--- config.mk ---
export PLATFORM = asap7
export DESIGN_NAME = pipeline_control_unit_flat
export DESIGN_NICKNAME = d
export VERILOG_FILES = /design/src/rtl/pipeline_control_unit_if.sv /design/src/rtl/pipeline_control_unit.sv /design/src/flat_wrapper.sv
export SDC_FILE = /design/constraint.sdc
export NUM_CORES = 1
export LEC_CHECK = 0
export BUFFER_PORTS_ARGS = -buffer_cell BUFx2_ASAP7_75t_R
export CAP_MARGIN = 20
export CORE_MARGIN = 1
export CORE_UTILIZATION = 40
export CORNER = TC
export CTS_CLUSTER_DIAMETER = 25
export DETAILED_ROUTE_END_ITERATION = 8
export PLACE_DENSITY = 0.74
export SLEW_MARGIN = 20
export SYNTH_ARGS = -nofsm -noshare
export SYNTH_HDL_FRONTEND = slang
export SYNTH_SLANG_ARGS = --single-unit
--- constraint.sdc ---
# times in ps, capacitances in fF
create_clock -name clk -period 280 [get_ports clk]
set_clock_uncertainty 5 [all_clocks]
set_input_delay 28 -clock clk [delete_from_list [all_inputs] [get_ports clk]]
set_output_delay 28 -clock clk [all_outputs]
set_load 2 [all_outputs]
--- src/rtl/pipeline_control_unit_if.sv ---
// ID-stage control bundle: decode/hazard inputs in, control word and pipeline enables out.
interface pipeline_control_unit_if #(
    parameter int unsigned REG_ADDR_W = 5
);
    logic                  id_valid_i;
    logic [6:0]            op_i;
    logic [6:0]            funct7_i;
    logic [REG_ADDR_W-1:0] rs1_i;
    logic [REG_ADDR_W-1:0] rs2_i;
    logic [REG_ADDR_W-1:0] id_ex_rd_i;
    logic                  id_ex_mem_read_i;
    logic                  branch_taken_i;

    logic                  branch_o;
    logic                  mem_read_o;
    logic                  mem_to_reg_o;
    logic                  mem_write_o;
    logic                  alu_src_o;
    logic                  reg_write_o;
    logic [2:0]            alu_op_o;
    logic                  pc_write_o;
    logic                  if_id_write_o;
    logic                  if_id_flush_o;
    logic                  mul_busy_o;
    logic                  illegal_o;

    modport master (
        output id_valid_i, op_i, funct7_i, rs1_i, rs2_i, id_ex_rd_i,
               id_ex_mem_read_i, branch_taken_i,
        input  branch_o, mem_read_o, mem_to_reg_o, mem_write_o, alu_src_o,
               reg_write_o, alu_op_o, pc_write_o, if_id_write_o,
               if_id_flush_o, mul_busy_o, illegal_o
    );

    modport slave (
        input  id_valid_i, op_i, funct7_i, rs1_i, rs2_i, id_ex_rd_i,
               id_ex_mem_read_i, branch_taken_i,
        output branch_o, mem_read_o, mem_to_reg_o, mem_write_o, alu_src_o,
               reg_write_o, alu_op_o, pc_write_o, if_id_write_o,
               if_id_flush_o, mul_busy_o, illegal_o
    );
endinterface

--- src/rtl/pipeline_control_unit.sv ---
// ID-stage control: opcode decode plus load-use stall, multi-cycle MUL stall and branch flush.
module pipeline_control_unit #(
    parameter int unsigned REG_ADDR_W  = 5,
    parameter int unsigned MUL_LAT     = 4,
    parameter int unsigned FLUSH_DEPTH = 1
) (
    input  logic                          clk,
    input  logic                          reset,
    pipeline_control_unit_if.slave        bus
);
    localparam int unsigned CNT_MAX = (MUL_LAT > FLUSH_DEPTH) ? MUL_LAT : FLUSH_DEPTH;
    localparam int unsigned CNT_W   = $clog2(CNT_MAX + 1);

    localparam logic [6:0] OP_R      = 7'h33;
    localparam logic [6:0] OP_IALU   = 7'h13;
    localparam logic [6:0] OP_LUI    = 7'h37;
    localparam logic [6:0] OP_LOAD   = 7'h03;
    localparam logic [6:0] OP_STORE  = 7'h23;
    localparam logic [6:0] OP_BRANCH = 7'h63;
    localparam logic [6:0] OP_JALR   = 7'h67;
    localparam logic [6:0] OP_JAL    = 7'h6F;
    localparam logic [6:0] F7_MUL    = 7'h01;
    localparam logic [REG_ADDR_W-1:0] ZERO_REG = '0;

    typedef enum logic [1:0] {ST_RUN, ST_MUL_WAIT, ST_FLUSH} state_e;

    state_e           state_q, state_d;
    logic [CNT_W-1:0] cnt_q, cnt_d;
    logic             illegal_q, illegal_d;

    logic [8:0] dec_word_c, word_c;
    logic       legal_c, uses_rs1_c, uses_rs2_c, hazard_c, is_mul_c;
    logic       pc_write_c, if_id_write_c, if_id_flush_c;

    // Word order: {branch, mem_to_reg, reg_write, mem_read, mem_write, alu_src, alu_op[2:0]}
    always_comb begin
        dec_word_c = '0;
        legal_c    = 1'b1;
        uses_rs1_c = 1'b1;
        uses_rs2_c = 1'b0;
        case (bus.op_i)
            OP_R:      begin dec_word_c = 9'b0_0_1_0_0_0_000; uses_rs2_c = 1'b1; end
            OP_IALU:         dec_word_c = 9'b0_0_1_0_0_1_001;
            OP_LUI:    begin dec_word_c = 9'b0_0_1_0_0_1_010; uses_rs1_c = 1'b0; end
            OP_LOAD:         dec_word_c = 9'b0_1_1_1_0_1_011;
            OP_STORE:  begin dec_word_c = 9'b0_0_0_0_1_1_100; uses_rs2_c = 1'b1; end
            OP_BRANCH: begin dec_word_c = 9'b1_0_0_0_0_1_101; uses_rs2_c = 1'b1; end
            OP_JALR:         dec_word_c = 9'b1_0_1_0_0_1_110;
            OP_JAL:    begin dec_word_c = 9'b1_0_1_0_0_1_111; uses_rs1_c = 1'b0; end
            default:         legal_c    = 1'b0;
        endcase
        if (!bus.id_valid_i) begin
            dec_word_c = '0;
        end
    end

    assign hazard_c = bus.id_ex_mem_read_i && (bus.id_ex_rd_i != ZERO_REG) &&
                      ((uses_rs1_c && (bus.id_ex_rd_i == bus.rs1_i)) ||
                       (uses_rs2_c && (bus.id_ex_rd_i == bus.rs2_i)));
    assign is_mul_c = bus.id_valid_i && (bus.op_i == OP_R) && (bus.funct7_i == F7_MUL);

    // Sequencing: flush beats MUL wait beats load-use beats normal issue.
    always_comb begin
        state_d       = state_q;
        cnt_d         = cnt_q;
        illegal_d     = bus.id_valid_i && !legal_c;
        word_c        = dec_word_c;
        pc_write_c    = 1'b1;
        if_id_write_c = 1'b1;
        if_id_flush_c = 1'b0;
        if (bus.branch_taken_i) begin
            word_c        = '0;
            if_id_flush_c = 1'b1;
            if (FLUSH_DEPTH > 1) begin
                state_d = ST_FLUSH;
                cnt_d   = CNT_W'(FLUSH_DEPTH - 1);
            end else begin
                state_d = ST_RUN;
                cnt_d   = '0;
            end
        end else begin
            case (state_q)
                ST_FLUSH: begin
                    word_c        = '0;
                    if_id_flush_c = 1'b1;
                    if (cnt_q <= CNT_W'(1)) begin
                        state_d = ST_RUN;
                        cnt_d   = '0;
                    end else begin
                        cnt_d = cnt_q - CNT_W'(1);
                    end
                end
                ST_MUL_WAIT: begin
                    word_c        = '0;
                    pc_write_c    = 1'b0;
                    if_id_write_c = 1'b0;
                    if (cnt_q <= CNT_W'(1)) begin
                        state_d = ST_RUN;
                        cnt_d   = '0;
                    end else begin
                        cnt_d = cnt_q - CNT_W'(1);
                    end
                end
                default: begin
                    if (hazard_c) begin
                        word_c        = '0;
                        pc_write_c    = 1'b0;
                        if_id_write_c = 1'b0;
                    end else if (is_mul_c && (MUL_LAT > 1)) begin
                        state_d = ST_MUL_WAIT;
                        cnt_d   = CNT_W'(MUL_LAT - 1);
                    end
                end
            endcase
        end
    end

    always_ff @(posedge clk or negedge reset) begin
        if (!reset) begin
            state_q   <= ST_RUN;
            cnt_q     <= '0;
            illegal_q <= 1'b0;
        end else begin
            state_q   <= state_d;
            cnt_q     <= cnt_d;
            illegal_q <= illegal_d;
        end
    end

    assign {bus.branch_o, bus.mem_to_reg_o, bus.reg_write_o, bus.mem_read_o,
            bus.mem_write_o, bus.alu_src_o, bus.alu_op_o} = word_c;
    assign bus.pc_write_o    = pc_write_c;
    assign bus.if_id_write_o = if_id_write_c;
    assign bus.if_id_flush_o = if_id_flush_c;
    assign bus.mul_busy_o    = (state_q == ST_MUL_WAIT);
    assign bus.illegal_o     = illegal_q;
endmodule
--- src/flat_wrapper.sv ---
// flat-port wrapper written by rule: the top's interface ports become plain ports
module pipeline_control_unit_flat 
#(
    parameter int unsigned REG_ADDR_W  = 5,
    parameter int unsigned MUL_LAT     = 4,
    parameter int unsigned FLUSH_DEPTH = 1
)
  (clk, reset, bus_id_valid_i, bus_op_i, bus_funct7_i, bus_rs1_i, bus_rs2_i, bus_id_ex_rd_i, bus_id_ex_mem_read_i, bus_branch_taken_i, bus_branch_o, bus_mem_read_o, bus_mem_to_reg_o, bus_mem_write_o, bus_alu_src_o, bus_reg_write_o, bus_alu_op_o, bus_pc_write_o, bus_if_id_write_o, bus_if_id_flush_o, bus_mul_busy_o, bus_illegal_o);
  pipeline_control_unit_if #(.REG_ADDR_W(REG_ADDR_W)) bus_i ();
  input  logic clk;
  input  logic reset;
  input wire logic [$bits(bus_i.id_valid_i)-1:0] bus_id_valid_i;
  input wire logic [$bits(bus_i.op_i)-1:0] bus_op_i;
  input wire logic [$bits(bus_i.funct7_i)-1:0] bus_funct7_i;
  input wire logic [$bits(bus_i.rs1_i)-1:0] bus_rs1_i;
  input wire logic [$bits(bus_i.rs2_i)-1:0] bus_rs2_i;
  input wire logic [$bits(bus_i.id_ex_rd_i)-1:0] bus_id_ex_rd_i;
  input wire logic [$bits(bus_i.id_ex_mem_read_i)-1:0] bus_id_ex_mem_read_i;
  input wire logic [$bits(bus_i.branch_taken_i)-1:0] bus_branch_taken_i;
  output wire logic [$bits(bus_i.branch_o)-1:0] bus_branch_o;
  output wire logic [$bits(bus_i.mem_read_o)-1:0] bus_mem_read_o;
  output wire logic [$bits(bus_i.mem_to_reg_o)-1:0] bus_mem_to_reg_o;
  output wire logic [$bits(bus_i.mem_write_o)-1:0] bus_mem_write_o;
  output wire logic [$bits(bus_i.alu_src_o)-1:0] bus_alu_src_o;
  output wire logic [$bits(bus_i.reg_write_o)-1:0] bus_reg_write_o;
  output wire logic [$bits(bus_i.alu_op_o)-1:0] bus_alu_op_o;
  output wire logic [$bits(bus_i.pc_write_o)-1:0] bus_pc_write_o;
  output wire logic [$bits(bus_i.if_id_write_o)-1:0] bus_if_id_write_o;
  output wire logic [$bits(bus_i.if_id_flush_o)-1:0] bus_if_id_flush_o;
  output wire logic [$bits(bus_i.mul_busy_o)-1:0] bus_mul_busy_o;
  output wire logic [$bits(bus_i.illegal_o)-1:0] bus_illegal_o;
  assign bus_i.id_valid_i = bus_id_valid_i;
  assign bus_i.op_i = bus_op_i;
  assign bus_i.funct7_i = bus_funct7_i;
  assign bus_i.rs1_i = bus_rs1_i;
  assign bus_i.rs2_i = bus_rs2_i;
  assign bus_i.id_ex_rd_i = bus_id_ex_rd_i;
  assign bus_i.id_ex_mem_read_i = bus_id_ex_mem_read_i;
  assign bus_i.branch_taken_i = bus_branch_taken_i;
  assign bus_branch_o = bus_i.branch_o;
  assign bus_mem_read_o = bus_i.mem_read_o;
  assign bus_mem_to_reg_o = bus_i.mem_to_reg_o;
  assign bus_mem_write_o = bus_i.mem_write_o;
  assign bus_alu_src_o = bus_i.alu_src_o;
  assign bus_reg_write_o = bus_i.reg_write_o;
  assign bus_alu_op_o = bus_i.alu_op_o;
  assign bus_pc_write_o = bus_i.pc_write_o;
  assign bus_if_id_write_o = bus_i.if_id_write_o;
  assign bus_if_id_flush_o = bus_i.if_id_flush_o;
  assign bus_mul_busy_o = bus_i.mul_busy_o;
  assign bus_illegal_o = bus_i.illegal_o;
  pipeline_control_unit #(.REG_ADDR_W(REG_ADDR_W), .MUL_LAT(MUL_LAT), .FLUSH_DEPTH(FLUSH_DEPTH)) u_core (.clk(clk), .reset(reset), .bus(bus_i));
endmodule
* After elaboration in Yosys (flattened, before gate mapping)
Index checks and enable logic that the tools add are counted. Widths: inputs -> output; s select.
Storage, ports and cells: register bits 6, latch bits 0, memory bits (writable) 0, bits in read-only memories 0, bits of input ports 34, output and inout bits 14, memories kept 0
Cells by class: add/sub/neg operators 1, $mul 0, div/mod/pow operators 0, magnitude comparators 1, eq/ne operators 15, shifts and indexed selects 0, mux-type cells 23, bitwise logic cells 0, reductions and logical operators 17
Operator list (number):
- $pmux 9 s8 | 1
- $mux 9 | 4
- $eq 7x6->1 const B | 3
- $eq 7x7->1 const B | 3
- $mux 3 | 5
- $eq 5x5->1 | 2
- $mux 2 | 5
- $reduce_or 8->1 | 1
- $eq 7x1->1 const B | 1
- $eq 7x2->1 const B | 1
- $eq 7x5->1 const B | 1
- $logic_and 1x1->1 | 7
- $mux 1 | 7
- $reduce_bool 5->1 | 1
- $reduce_or 2->1 | 2
- $le 3x1->1 const B | 1
- $ne 3x1->1 const B | 1
- $ne 3x3->1 const B | 1
- $reduce_and 3->1 | 1
- $reduce_bool 3->1 | 1
- $reduce_or 3->1 | 1
- $sub 3x1->3 const B | 1
- $eq 2x1->1 const B | 1
- $eq 2x2->1 const B | 1
- 4 further kinds | 4

* Longest topological paths before layout
Gate-level depths: netlist (run 1).
depth after elaboration 9, depth in mapped cells 8

* Worst setup path before layout (run 1)
No wires, ideal clock.
path type input to output, start point input port bus_id_ex_rd_i[1], end point output port bus_mem_to_reg_o, arrival 245.4 ps, required time 247.0 ps, slack 1.6 ps, stages 7, path buffers 2, path through OR5x1 > AND2x2 > AND5x1 > OR5x1 > BUFx6f > NOR2x1 > BUFx2
Between the ends: word-level cells in the longest chain between the ends 7, elaborated cells on any way between the ends 11
RTL lines:
- from (decl) | RTL line flat_wrapper.sv:17 | input wire logic [$bits(bus_i.id_ex_rd_i)-1:0] bus_id_ex_rd_i;
- $eq 5x5->1, on equally long branches | RTL line pipeline_control_unit.sv:58, pipeline_control_unit.sv:59
- $logic_and 1x1->1, on equally long branches | RTL line pipeline_control_unit.sv:58, pipeline_control_unit.sv:59
- $logic_or 1x1->1 | RTL line pipeline_control_unit.sv:58 | ((uses_rs1_c && (bus.id_ex_rd_i == bus.rs1_i)) ||
- $logic_and 1x1->1 * | RTL line pipeline_control_unit.sv:57 | assign hazard_c = bus.id_ex_mem_read_i && (bus.id_ex_rd_i != ZERO_REG) &&
- $mux 9 * | RTL line pipeline_control_unit.sv:105 | if (hazard_c) begin
- $mux 9 * | RTL line pipeline_control_unit.sv:82 | case (state_q)
- $mux 9 * | RTL line pipeline_control_unit.sv:71 | if (bus.branch_taken_i) begin
- to (decl) | RTL line flat_wrapper.sv:22 | output wire logic [$bits(bus_i.mem_to_reg_o)-1:0] bus_mem_to_reg_o;
Mark *: on every way between the ends. The rest lies on a longest branch, timed or not.

* Worst setup path after layout (run 1)
start point input port bus_op_i[3], end point output port bus_mem_write_o
Between the ends: word-level cells in the longest chain between the ends 9, elaborated cells on any way between the ends 21
RTL lines:
- from (decl) | RTL line flat_wrapper.sv:13 | input wire logic [$bits(bus_i.op_i)-1:0] bus_op_i;
- $eq 7x6->1 or $eq 7x7->1 (tied branches) | RTL line pipeline_control_unit.sv:41 | case (bus.op_i)
- $reduce_or 3->1 (no line) or $reduce_or 2->1 (tied branches)
- $mux 1 | RTL line pipeline_control_unit.sv:41
- $logic_and 1x1->1, on equally long branches | RTL line pipeline_control_unit.sv:59, pipeline_control_unit.sv:58
- $logic_or 1x1->1 | RTL line pipeline_control_unit.sv:58
- $logic_and 1x1->1 | RTL line pipeline_control_unit.sv:57
- $mux 9 * | RTL line pipeline_control_unit.sv:105
- $mux 9 * | RTL line pipeline_control_unit.sv:82
- $mux 9 * | RTL line pipeline_control_unit.sv:71
- to (decl) | RTL line flat_wrapper.sv:23 | output wire logic [$bits(bus_i.mem_write_o)-1:0] bus_mem_write_o;
Marks and branches as above.

==> results.json, run 1 <==
{
  "final_cells": 194,
  "cts_inserted_buffers": 3,
  "die_y_um": 7.01,
  "die_x_um": 7.01,
  "worst_pin_slew_ps": 44.5,
  "power.density_nw_per_um2": 4800,
  "path_cells": "BUFx3 > INVx2 > OR5x1 > AND5x2 > OR5x1 > BUFx6f > NOR3x1 > BUFx3",
  "post_drt_via_cell_ratio": 5.54,
  "p_leak_nw": 16.7,
  "critical_path.top_delay_family": "simple AND/OR/NAND/NOR gates",
  "clkSinkCount": 5,
  "max_stage_delay_ps": 52,
  "endpoint_kind": "primary output",
  "wl_um": 272,
  "violations": "negative setup slack",
  "drt_iter0_drc": 13,
  "place_hpwl_um": 241,
  "drive_gt1_share_pct": 62.7,
  "ys_ff_latch": 5,
  "post-synth-top-area-cell": "DFFASRHQNx1",
  "setup_ws_ps": -3.19,
  "maxSlewHeadroom_pct": 86.1,
  "ant_nets": 0,
  "finalHoldViolations": 0,
  "m4_length_um": 31,
  "period_needed_ps": 283,
  "synthDistinctLibCells": 27,
  "fmax_mhz": 3530,
  "synth_top_area_share_pct": 18.9,
  "rsz0062_at_grt": "yes",
  "track_usage_pct": 7.07,
  "grt_pass1_vias": 1168,
  "dr.pass1.iters": 2,
  "row_count": 18,
  "status": "finished with violations",
  "insertion_delay_ps": 37,
  "cts_tree": "built",
  "synth_area_leaders": "DFFASRHQNx1 19%, OR5x1 9.3%, XNOR2x2 8.0%",
  "cpMaxStageDelayCell": "OR5x1",
  "n_antenna_cell": 0,
  "die_area_sq_um": 49.2,
  "critPathArrivalTime_ps": 250,
  "ys_warn_count": 1,
  "seq_area_frac_synth_pct": 18.9,
  "start_util_pct": 41.6,
  "grt_max_degree": 9,
  "critPathKind": "input pin to primary output",
  "critPathBufInv": 4,
  "clock_tree.root_cell": "BUFx2",
  "mostFrequentLayoutCells": "32 x BUFx2, 30 x BUFx3, 9 x INVx1",
  "layout_commonest_cell": "BUFx2",
  "critPathMaxFanout": 8,
  "syn_to_final_growth_pct": 76.2,
  "route.detailed.drc": 0,
  "startpoint_type": "input pin",
  "grt_pass1_wl_um": 459,
  "globalplace.congestion": 0.490,
  "wl_m2_um": 80,
  "synth_cells": 87,
  "avgRoutedWirePerCell_um": 1.40,
  "port_buffers": 47,
  "wl_m3_um": 139,
  "total_power_mw": 0.0849,
  "syn_area_sq_um": 10.0,
  "slew_violations": 0,
  "coreArea_sq_um": 24.1,
  "period_share_pct": 101,
  "finalSetupViolations": 6,
  "dp.cells": 187,
  "min_path_type": "input pin to flop",
  "htree_levels": 1,
  "crit_required_ps": 247,
  "cts.path.max_buffers": 2,
  "synth.avg_cell_area_sq_um": 0.115,
  "clk_pin_slew_ps": 14,
  "pin_count": 48,
  "overflow": 0,
  "vias": 1075,
  "max_cap_viol_count": 0,
  "fin_nets": 193,
  "ir_drop_uv": 2950
}
layer usage:
layer	track usage (%)	part of all wire, %
M2	12.1	29
M3	14.6	51
M4	3.62	11
M5	4.39	7.7
M6	0	0
M7	0	0
worst register-to-register path: stages, from the launching register on:
cell,delay [ps]
DFFASRHQNx1,70
INVx2,23
AND3x1,26
OR3x1,30
INVx1,9
OA21x2,21
final cells by class:
class                   instances  area [sq um]
inverters                      13         0.627
clock buffers                   4         0.423
flip-flops and latches          5          1.90
multi-input cells              63          7.44
repair buffers                 68          6.05
well taps                      36          1.05
tie cells                       5         0.219
fillers                       143          6.44
kinds of logic after synthesis:
family	count (synthesis)	synth area share, %
AOI/OAI and AO/OA	11	12.0
buffers and inverters	18	10.2
and+or+nand+nor	42	42.5
xor gates and xnor gates	10	16.0
DFF	5	18.9
other	1	0.435
power breakdown:
part	internal (mW)	leakage (nW)	total (mW)	switching (mW)
clock	0.0258	0.512	0.0360	0.0102
combinational	0.0220	15.4	0.0361	0.0141
sequential	0.0127	0.737	0.0128	0.0000851
metrics by stage:
step | setup TNS (ps) | util [%] | area [sq um] | setup WS, ps | hold WS [ps]
after floorplan | 0 | - | 10.2 | 1.63 | 1.84
after global placement | -64.0 | 65.8 | 15.9 | -9.69 | 18.7
after detailed placement | -77.5 | 65.8 | 15.9 | -11.5 | 19.2
after CTS | 0 | 71.4 | 17.2 | 0.227 | 3.88
after global routing | -41.7 | 73.3 | 17.7 | -7.77 | 2.76
final | -9.86 | 73.3 | 17.7 | -3.19 | 3.22
Yosys cell counts:
| master | instances |
|---|---|
| NAND2x2 | 1 |
| OR5x1 | 8 |
| NOR2x1 | 6 |
| NAND3x1 | 1 |
| INVx1 | 12 |
| AND5x1 | 1 |
| AO21x1 | 3 |
| NOR3x1 | 1 |
| INVx2 | 1 |
| BUFx2 | 4 |
| TIEHIx1 | 1 |
| OR5x2 | 1 |
| OAI21x1 | 1 |
| OA211x2 | 2 |
| OR4x1 | 5 |
| XOR2x2 | 5 |
| OA21x2 | 3 |
| AND4x1 | 1 |
| AOI21x1 | 1 |
| DFFASRHQNx1 | 5 |
| AOI211x1 | 1 |
| XNOR2x2 | 5 |
| AND3x1 | 3 |
| BUFx6f | 1 |
| NAND2x1 | 6 |
| OR3x1 | 6 |
| AND2x2 | 2 |
final timing paths:
path	depth (start not counted)	slack [ps]	from	endpoint
max	8	-3	bus_op_i[3]	bus_mem_write_o
min	2	3	bus_id_valid_i	u_core.bus.illegal_o$_DFF_PN0_
max reg2reg	5	80	u_core.state_q[0]$_DFFE_PN0P_	u_core.cnt_q[2]$_DFFE_PN0P_
min reg2reg	1	59	u_core.state_q[0]$_DFFE_PN0P_	u_core.state_q[0]$_DFFE_PN0P_
max in group asynchronous	3	246	reset	u_core.cnt_q[1]$_DFFE_PN0P_
min in group asynchronous	3	9	reset	u_core.state_q[0]$_DFFE_PN0P_
state kept, by name, summed over array words and instances (netlist names):
name,count
u_core.bus.illegal_o,1
u_core.state_q,1
u_core.cnt_q,3
repair_timing:
item	CTS	global route
pin swaps	8	1
hold endpoints to repair	5	0
setup buffers	1	0
resized for setup	26	12
endpoints found under the setup margin	9	9
hold buffers	2	0
Note: power is estimated with default switching activity, not from simulation.
==> run 2, diff against run 1 <==
- ABC_AREA: unset -> 1
- CAP_MARGIN: 20 -> unset
- PLACE_DENSITY: 0.74 -> 0.7
==> run 2 against run 1 <==
  * The run now ends clean
  * Maximum frequency increased by 7.5%
  * Global-route usage decreased by 1.5 points
  * Non-clock buffer count decreased by 18
  * Combinational power decreased by 2%
  * Largest cell class unchanged
==> results.json, run 2 <==
{
  "status": "complete, no violations",
  "ys_ff_latch": 5,
  "synth-simple-area-share_pct": 44.7,
  "period_share_pct": 94.0,
  "coreArea_sq_um": 30.3,
  "overflow": 0,
  "wl_m3_um": 115,
  "cts.path.max_buffers": 2,
  "die_y_um": 7.66,
  "route.detailed.drc": 0,
  "slew_violations": 0,
  "max_cap_viol_count": 0,
  "synthDistinctLibCells": 29,
  "ys_async_sr_fraction_pct": 100,
  "p_int_mw": 0.0440,
  "synth_compound_area_share_pct": 18.1,
  "p_switching_mw": 0.0269,
  "die_area_sq_um": 58.7,
  "largest_register_ffs": 3,
  "worst_pin_slew_ps": 50.9,
  "rsz0062_at_grt": "no",
  "ys_warn_count": 1,
  "track_usage_pct": 5.60,
  "p_comb_share_pct": 49.8,
  "synth_area_leaders": "DFFASRHQNx1 15%, NAND2x1 8.9%, XNOR2x2 8.8%",
  "synth_ff_type": "DFFASRHQNx1",
  "critPathArrivalTime_ps": 230,
  "fmax_mhz": 3800,
  "synth_fa_ha_area_share_pct": 0,
  "m4_length_um": 25,
  "place_hpwl_um": 231,
  "fin_nets": 196,
  "synth_top_area_share_pct": 14.8,
  "htree_levels": 1,
  "clock_power_share_pct": 32.1,
  "pwr-share-seq_pct": 18.1,
  "synth_common_cells": "13 x INVx1, 13 x NAND2x1, 10 x NOR2x1",
  "grt_pass1_vias": 1161,
  "drt_iter0_drc": 5,
  "die_x_um": 7.66,
  "synth_comb_area_leader": "simple AND/OR/NAND/NOR gates",
  "vias": 1024,
  "wl_um": 241,
  "cts_inserted_buffers": 3,
  "avgRoutedWirePerCell_um": 1.20,
  "hp-start": "bus_id_valid_i",
  "critPathMaxFanout": 8,
  "largest_register": "u_core.cnt_q",
  "post-synth-top-area-cell": "DFFASRHQNx1",
  "r2r_end": "u_core.cnt_q[1]$_DFFE_PN0P_",
  "crit_start": "u_core.state_q[0]$_DFFE_PN0P_",
  "wl_m2_um": 69,
  "seq_area_sq_um": 1.90,
  "drive_gt1_share_pct": 52.2,
  "whs_endpoint": "u_core.bus.illegal_o$_DFF_PN0_",
  "ant_nets": 0,
  "rrSetupSlack_ps": 58,
  "synth.avg_cell_area_sq_um": 0.120,
  "cts_tree": "built",
  "hold_depth": 2,
  "pin_count": 48,
  "clock_tree.root_cell": "BUFx2",
  "n_antenna_cell": 0,
  "fin_util_pct": 58.7,
  "start_util_pct": 42.3,
  "finalSetupViolations": 0,
  "cts_setup_buffers": 0,
  "endpoint_kind": "primary output",
  "switching_share_pct": 38.0,
  "dr.pass1.iters": 2,
  "startpoint_type": "flop",
  "seq_area_frac_synth_pct": 14.8,
  "syn_area_sq_um": 12.8,
  "reg2reg_from": "u_core.state_q[0]$_DFFE_PN0P_",
  "post_drt_via_cell_ratio": 5.09,
  "tns_ps": 0,
  "synth-xor-area-share_pct": 12.7,
  "p_leak_nw": 14.1,
  "rr_worst_depth": 6,
  "grt_max_degree": 11,
  "port_buffers": 47,
  "maxSlewHeadroom_pct": 84.1,
  "crit_required_ps": 247,
  "mostFrequentLayoutCells": "53 x BUFx2, 13 x INVx1, 12 x NAND2x1",
  "clkSinkCount": 5,
  "clk_pin_slew_ps": 12,
  "n_fill_cell": 182,
  "globalplace.congestion": 0.473,
  "synth_cells": 107,
  "multiInputGateArea_sq_um": 9.74,
  "power.density_nw_per_um2": 3980,
  "syn_to_final_growth_pct": 38.9,
  "ir_drop_uv": 2640,
  "critPathKind": "flop to primary output",
  "grt_pass1_wl_um": 435,
  "period_needed_ps": 263,
  "finalHoldViolations": 0,
  "row_count": 20,
  "layout_commonest_cell": "BUFx2",
  "insertion_delay_ps": 36,
  "min_path_type": "input pin to flop"
}
==> run 2: changes by cell type after synthesis, moves of 3 or more <==
cell and delta:
AND2x2 +3, AO21x1 -3, AOI211x1 +3, AOI21x1 +3, NAND2x1 +7, NOR2x1 +4
NOR3x1 +3, OAI21x1 +5, OR3x1 -3, OR5x1 -8, XOR2x2 -4
==> run 2: worst max-delay path, stage by stage (launching register included) <==
cell         delay [ps]
DFFASRHQNx1          66
INVx2                15
NOR2x1               23
NAND2x2              36
NOR3x1               25
BUFx2                27
==> run 2: timing repair <==
action	4_1_cts	5_1_grt
gates resized for setup	1	0
hold buffers	2	0
hold endpoints to repair	5	0
endpoints found under the setup margin	3	0
==> run 2: cell type report <==
type                    instances  share of cell area (%)
repair buffers                 50                    20.6
well taps                      40                    6.55
clock buffers                   4                    1.64
tie cells                       5                    1.23
flip-flops and latches          5                    10.6
inverters                      17                    4.67
multi-input cells              80                    54.7
==> run 2: metal layers <==
metal,part of all wire [%],global-route usage [%],up-vias
M7,0,0,-
M3,48,11.3,57
M6,0,0,0
M2,29,9.63,494
M5,12,4.33,0
M4,10,2.40,34
M1,-,-,439
==> run 2: stage by stage <==
stage	power, mW	area [sq um]	hold WS [ps]	std cells	setup WS (ps)
after floorplan	0.0343	13.0	1.84	111	29.3
after global placement	0.0474	17.3	19.1	195	24.6
final	0.0709	17.8	10.6	201	16.7
after CTS	0.0714	17.8	10.3	201	16.4
after detailed placement	0.0479	17.3	19.6	195	20.8
after global routing	0.0739	17.8	10.4	201	7.91
==> run 2: cell families after synthesis <==
logic type,Yosys count
xor+xnor,10
simple gates,52
flops,5
buf+inv,21
other cells,1
compound gates,18
==> run 2: how the worst max path moves through the flow <==
stage	endpoint	slack, ps
global route	bus_mem_read_o	8
global placement	bus_reg_write_o	25
detailed placement	bus_mem_read_o	21
finish	bus_mem_read_o	17
CTS	bus_mem_read_o	16
floorplan	bus_mem_to_reg_o	29
==> run 2: power by group through the flow <==
stage	combinational (mW)	sequential [mW]	clock, mW
after floorplan	0.0213	0.0131	0
after global placement	0.0344	0.0131	0
after detailed placement	0.0348	0.0131	0
after CTS	0.0355	0.0128	0.0230
after global routing	0.0371	0.0129	0.0240
final	0.0353	0.0128	0.0228
==> run 3, diff against run 2 <==
--- a/config.mk
+++ b/config.mk
@@ -9,4 +9,6 @@
 export BUFFER_PORTS_ARGS = -buffer_cell BUFx2_ASAP7_75t_R
+export CELL_PAD_IN_SITES_DETAIL_PLACEMENT = 2
+export CELL_PAD_IN_SITES_GLOBAL_PLACEMENT = 2
 export CORE_MARGIN = 1
-export CORE_UTILIZATION = 40
+export CORE_UTILIZATION = 27
 export CORNER = TC
@@ -14,3 +16,3 @@
 export DETAILED_ROUTE_END_ITERATION = 8
-export PLACE_DENSITY = 0.7
+export PLACE_DENSITY_LB_ADDON = 0.1
 export SLEW_MARGIN = 20
==> constraint.sdc (replaced) <==
# times in ps, capacitances in fF
create_clock -name clk -period 280 [get_ports clk]
set_clock_uncertainty 5 [all_clocks]
set_input_delay 14 -clock clk [delete_from_list [all_inputs] [get_ports clk]]
set_output_delay 14 -clock clk [all_outputs]
set_load 2 [all_outputs]
==> run 3 against run 2 <==
  * Sequential power about the same
  * Wire length is 24% higher
  * Critical path depth did not move
  * Clock power about the same
  * Non-clock buffer count is 2 higher
  * Sequential cell count unchanged
  * Die area grew 35%
  * First-iteration DRC count decreased by 100%
  * Via count grew 4.8%
  * Worst setup slack improved by 18 ps
  * Critical path type unchanged
  * Largest power group unchanged
==> results.json, run 3 (synthesis gave the netlist of run 2 again) <==
{
  "place_hpwl_um": 280,
  "route.detailed.drc": 0,
  "critPathKind": "flop to primary output",
  "grt_pass1_vias": 1201,
  "drive_gt1_share_pct": 52.8,
  "largest_register": "u_core.cnt_q",
  "drt_iter0_drc": 0,
  "n_fill_cell": 326,
  "mostFrequentLayoutCells": "55 x BUFx2, 13 x INVx1, 12 x NAND2x1",
  "crit_start": "u_core.state_q[0]$_DFFE_PN0P_",
  "wl_m2_um": 101,
  "min_path_type": "input pin to asynchronous set/reset pin",
  "dr.pass1.iters": 1,
  "cts_tree": "built",
  "finalSetupViolations": 0,
  "slew_violations": 0,
  "critical_path.top_delay_family": "simple AND/OR/NAND/NOR gates",
  "insertion_delay_ps": 35,
  "htree_levels": 1,
  "maxSlewHeadroom_pct": 83.8,
  "wl_m3_um": 141,
  "syn_to_final_growth_pct": 42.3,
  "ant_nets": 0,
  "grt_max_degree": 11,
  "fmax_mhz": 4080,
  "wl_um": 299,
  "critPathMaxFanout": 8,
  "layout_commonest_cell": "BUFx2",
  "power.density_nw_per_um2": 3920,
  "endpoint_kind": "primary output",
  "clkSinkCount": 5,
  "post_drt_via_cell_ratio": 5.04,
  "track_usage_pct": 4.93,
  "critPathBufInv": 2,
  "row_count": 25,
  "total_power_mw": 0.0716,
  "globalplace.congestion": 0.493,
  "crit_required_ps": 261,
  "startpoint_type": "flop",
  "dpl_worst_slack_ps": 45.5,
  "die_area_sq_um": 79.0,
  "status": "complete, no violations",
  "ir_drop_uv": 610,
  "max_stage_delay_ps": 66,
  "clock_tree.root_cell": "BUFx2",
  "grt_pass1_wl_um": 493,
  "hold_slack_ps": 13.6,
  "period_share_pct": 87.5,
  "avgRoutedWirePerCell_um": 1.40,
  "fin_util_pct": 39.4,
  "setup_ws_ps": 35.0,
  "vias": 1073,
  "path_cells": "INVx2 > NOR2x1 > NAND2x2 > NOR3x1 > BUFx2",
  "coreArea_sq_um": 46.3,
  "m4_length_um": 28,
  "critPathArrivalTime_ps": 226,
  "cpMaxStageDelayCell": "DFFASRHQNx1",
  "die_x_um": 8.89,
  "start_util_pct": 27.7,
  "cts_setup_buffers": 0,
  "n_antenna_cell": 0,
  "tns_ps": 0,
  "clk_pin_slew_ps": 12,
  "rsz0062_at_grt": "no",
  "reg2reg_from": "u_core.state_q[0]$_DFFE_PN0P_",
  "p_leak_nw": 14.3,
  "overflow": 0,
  "pin_count": 48,
  "finalHoldViolations": 0,
  "die_y_um": 8.89,
  "cts_inserted_buffers": 3,
  "port_buffers": 47,
  "period_needed_ps": 245,
  "largest_register_ffs": 3,
  "cts.path.max_buffers": 2,
  "fin_nets": 198,
  "worst_pin_slew_ps": 51.9,
  "max_cap_viol_count": 0
}
## run 3: path summary, 6_finish.rpt
| path | depth (start not counted) | slack (ps) | end |
|---|---|---|---|
| max | 5 | 35 | bus_mem_to_reg_o |
| min | 4 | 14 | u_core.cnt_q[2]$_DFFE_PN0P_ |
| max reg2reg | 6 | 55 | u_core.cnt_q[1]$_DFFE_PN0P_ |
| min reg2reg | 1 | 50 | u_core.cnt_q[2]$_DFFE_PN0P_ |
| max in group asynchronous | 4 | 241 | u_core.bus.illegal_o$_DFF_PN0_ |
| min in group clk | 3 | 15 | u_core.bus.illegal_o$_DFF_PN0_ |
## run 3: timing repair
action | CTS | global route
endpoints found under the hold margin | 6 | 0
setup endpoints to repair | 0 | 3
gates resized for setup | 0 | 1
hold buffers | 4 | 0
## run 3: per-layer routing
| layer | share of wire, % | vias up | GRT usage (%) |
|---|---|---|---|
| M7 | 0 | - | 0 |
| M6 | 0 | 0 | 0 |
| M2 | 34 | 537 | 9.12 |
| M1 | - | 443 | - |
| M3 | 47 | 61 | 10.0 |
| M5 | 9.0 | 0 | 3.27 |
| M4 | 9.4 | 32 | 1.74 |
## run 3: cell type report
cell class              instances  area [sq um]  area share, %
clock buffers                   4         0.292           1.60
inverters                      17         0.831           4.56
multi-input cells              80          9.74           53.4
flip-flops and latches          5          1.90           10.4
well taps                      50          1.46           7.99
tie cells                       5         0.219           1.20
repair buffers                 52          3.81           20.9
## run 3: report_power, final
| part | internal (mW) | switching [mW] |
|---|---|---|
| logic | 0.0173 | 0.0187 |
| clock network | 0.0143 | 0.00849 |
| registers | 0.0128 | 0.0000774 |
## run 3: worst register-to-register path, stage delays in order, from the launching register on
cell and delay [ps]:
DFFASRHQNx1 66, NOR2x1 27, OA21x2 30, INVx1 16, OA21x2 26, OA22x2 26, OAI21x1 9
## run 3: metrics by stage
| step | cells | instance area, sq um |
|---|---|---|
| 6_report | 213 | 18.2 |
| 5_1_grt | 213 | 18.2 |
| 4_1_cts | 213 | 18.2 |
| 3_5_place_dp | 205 | 17.6 |
| 3_3_place_gp | 205 | 17.6 |
| 2_1_floorplan | 111 | 13.0 |
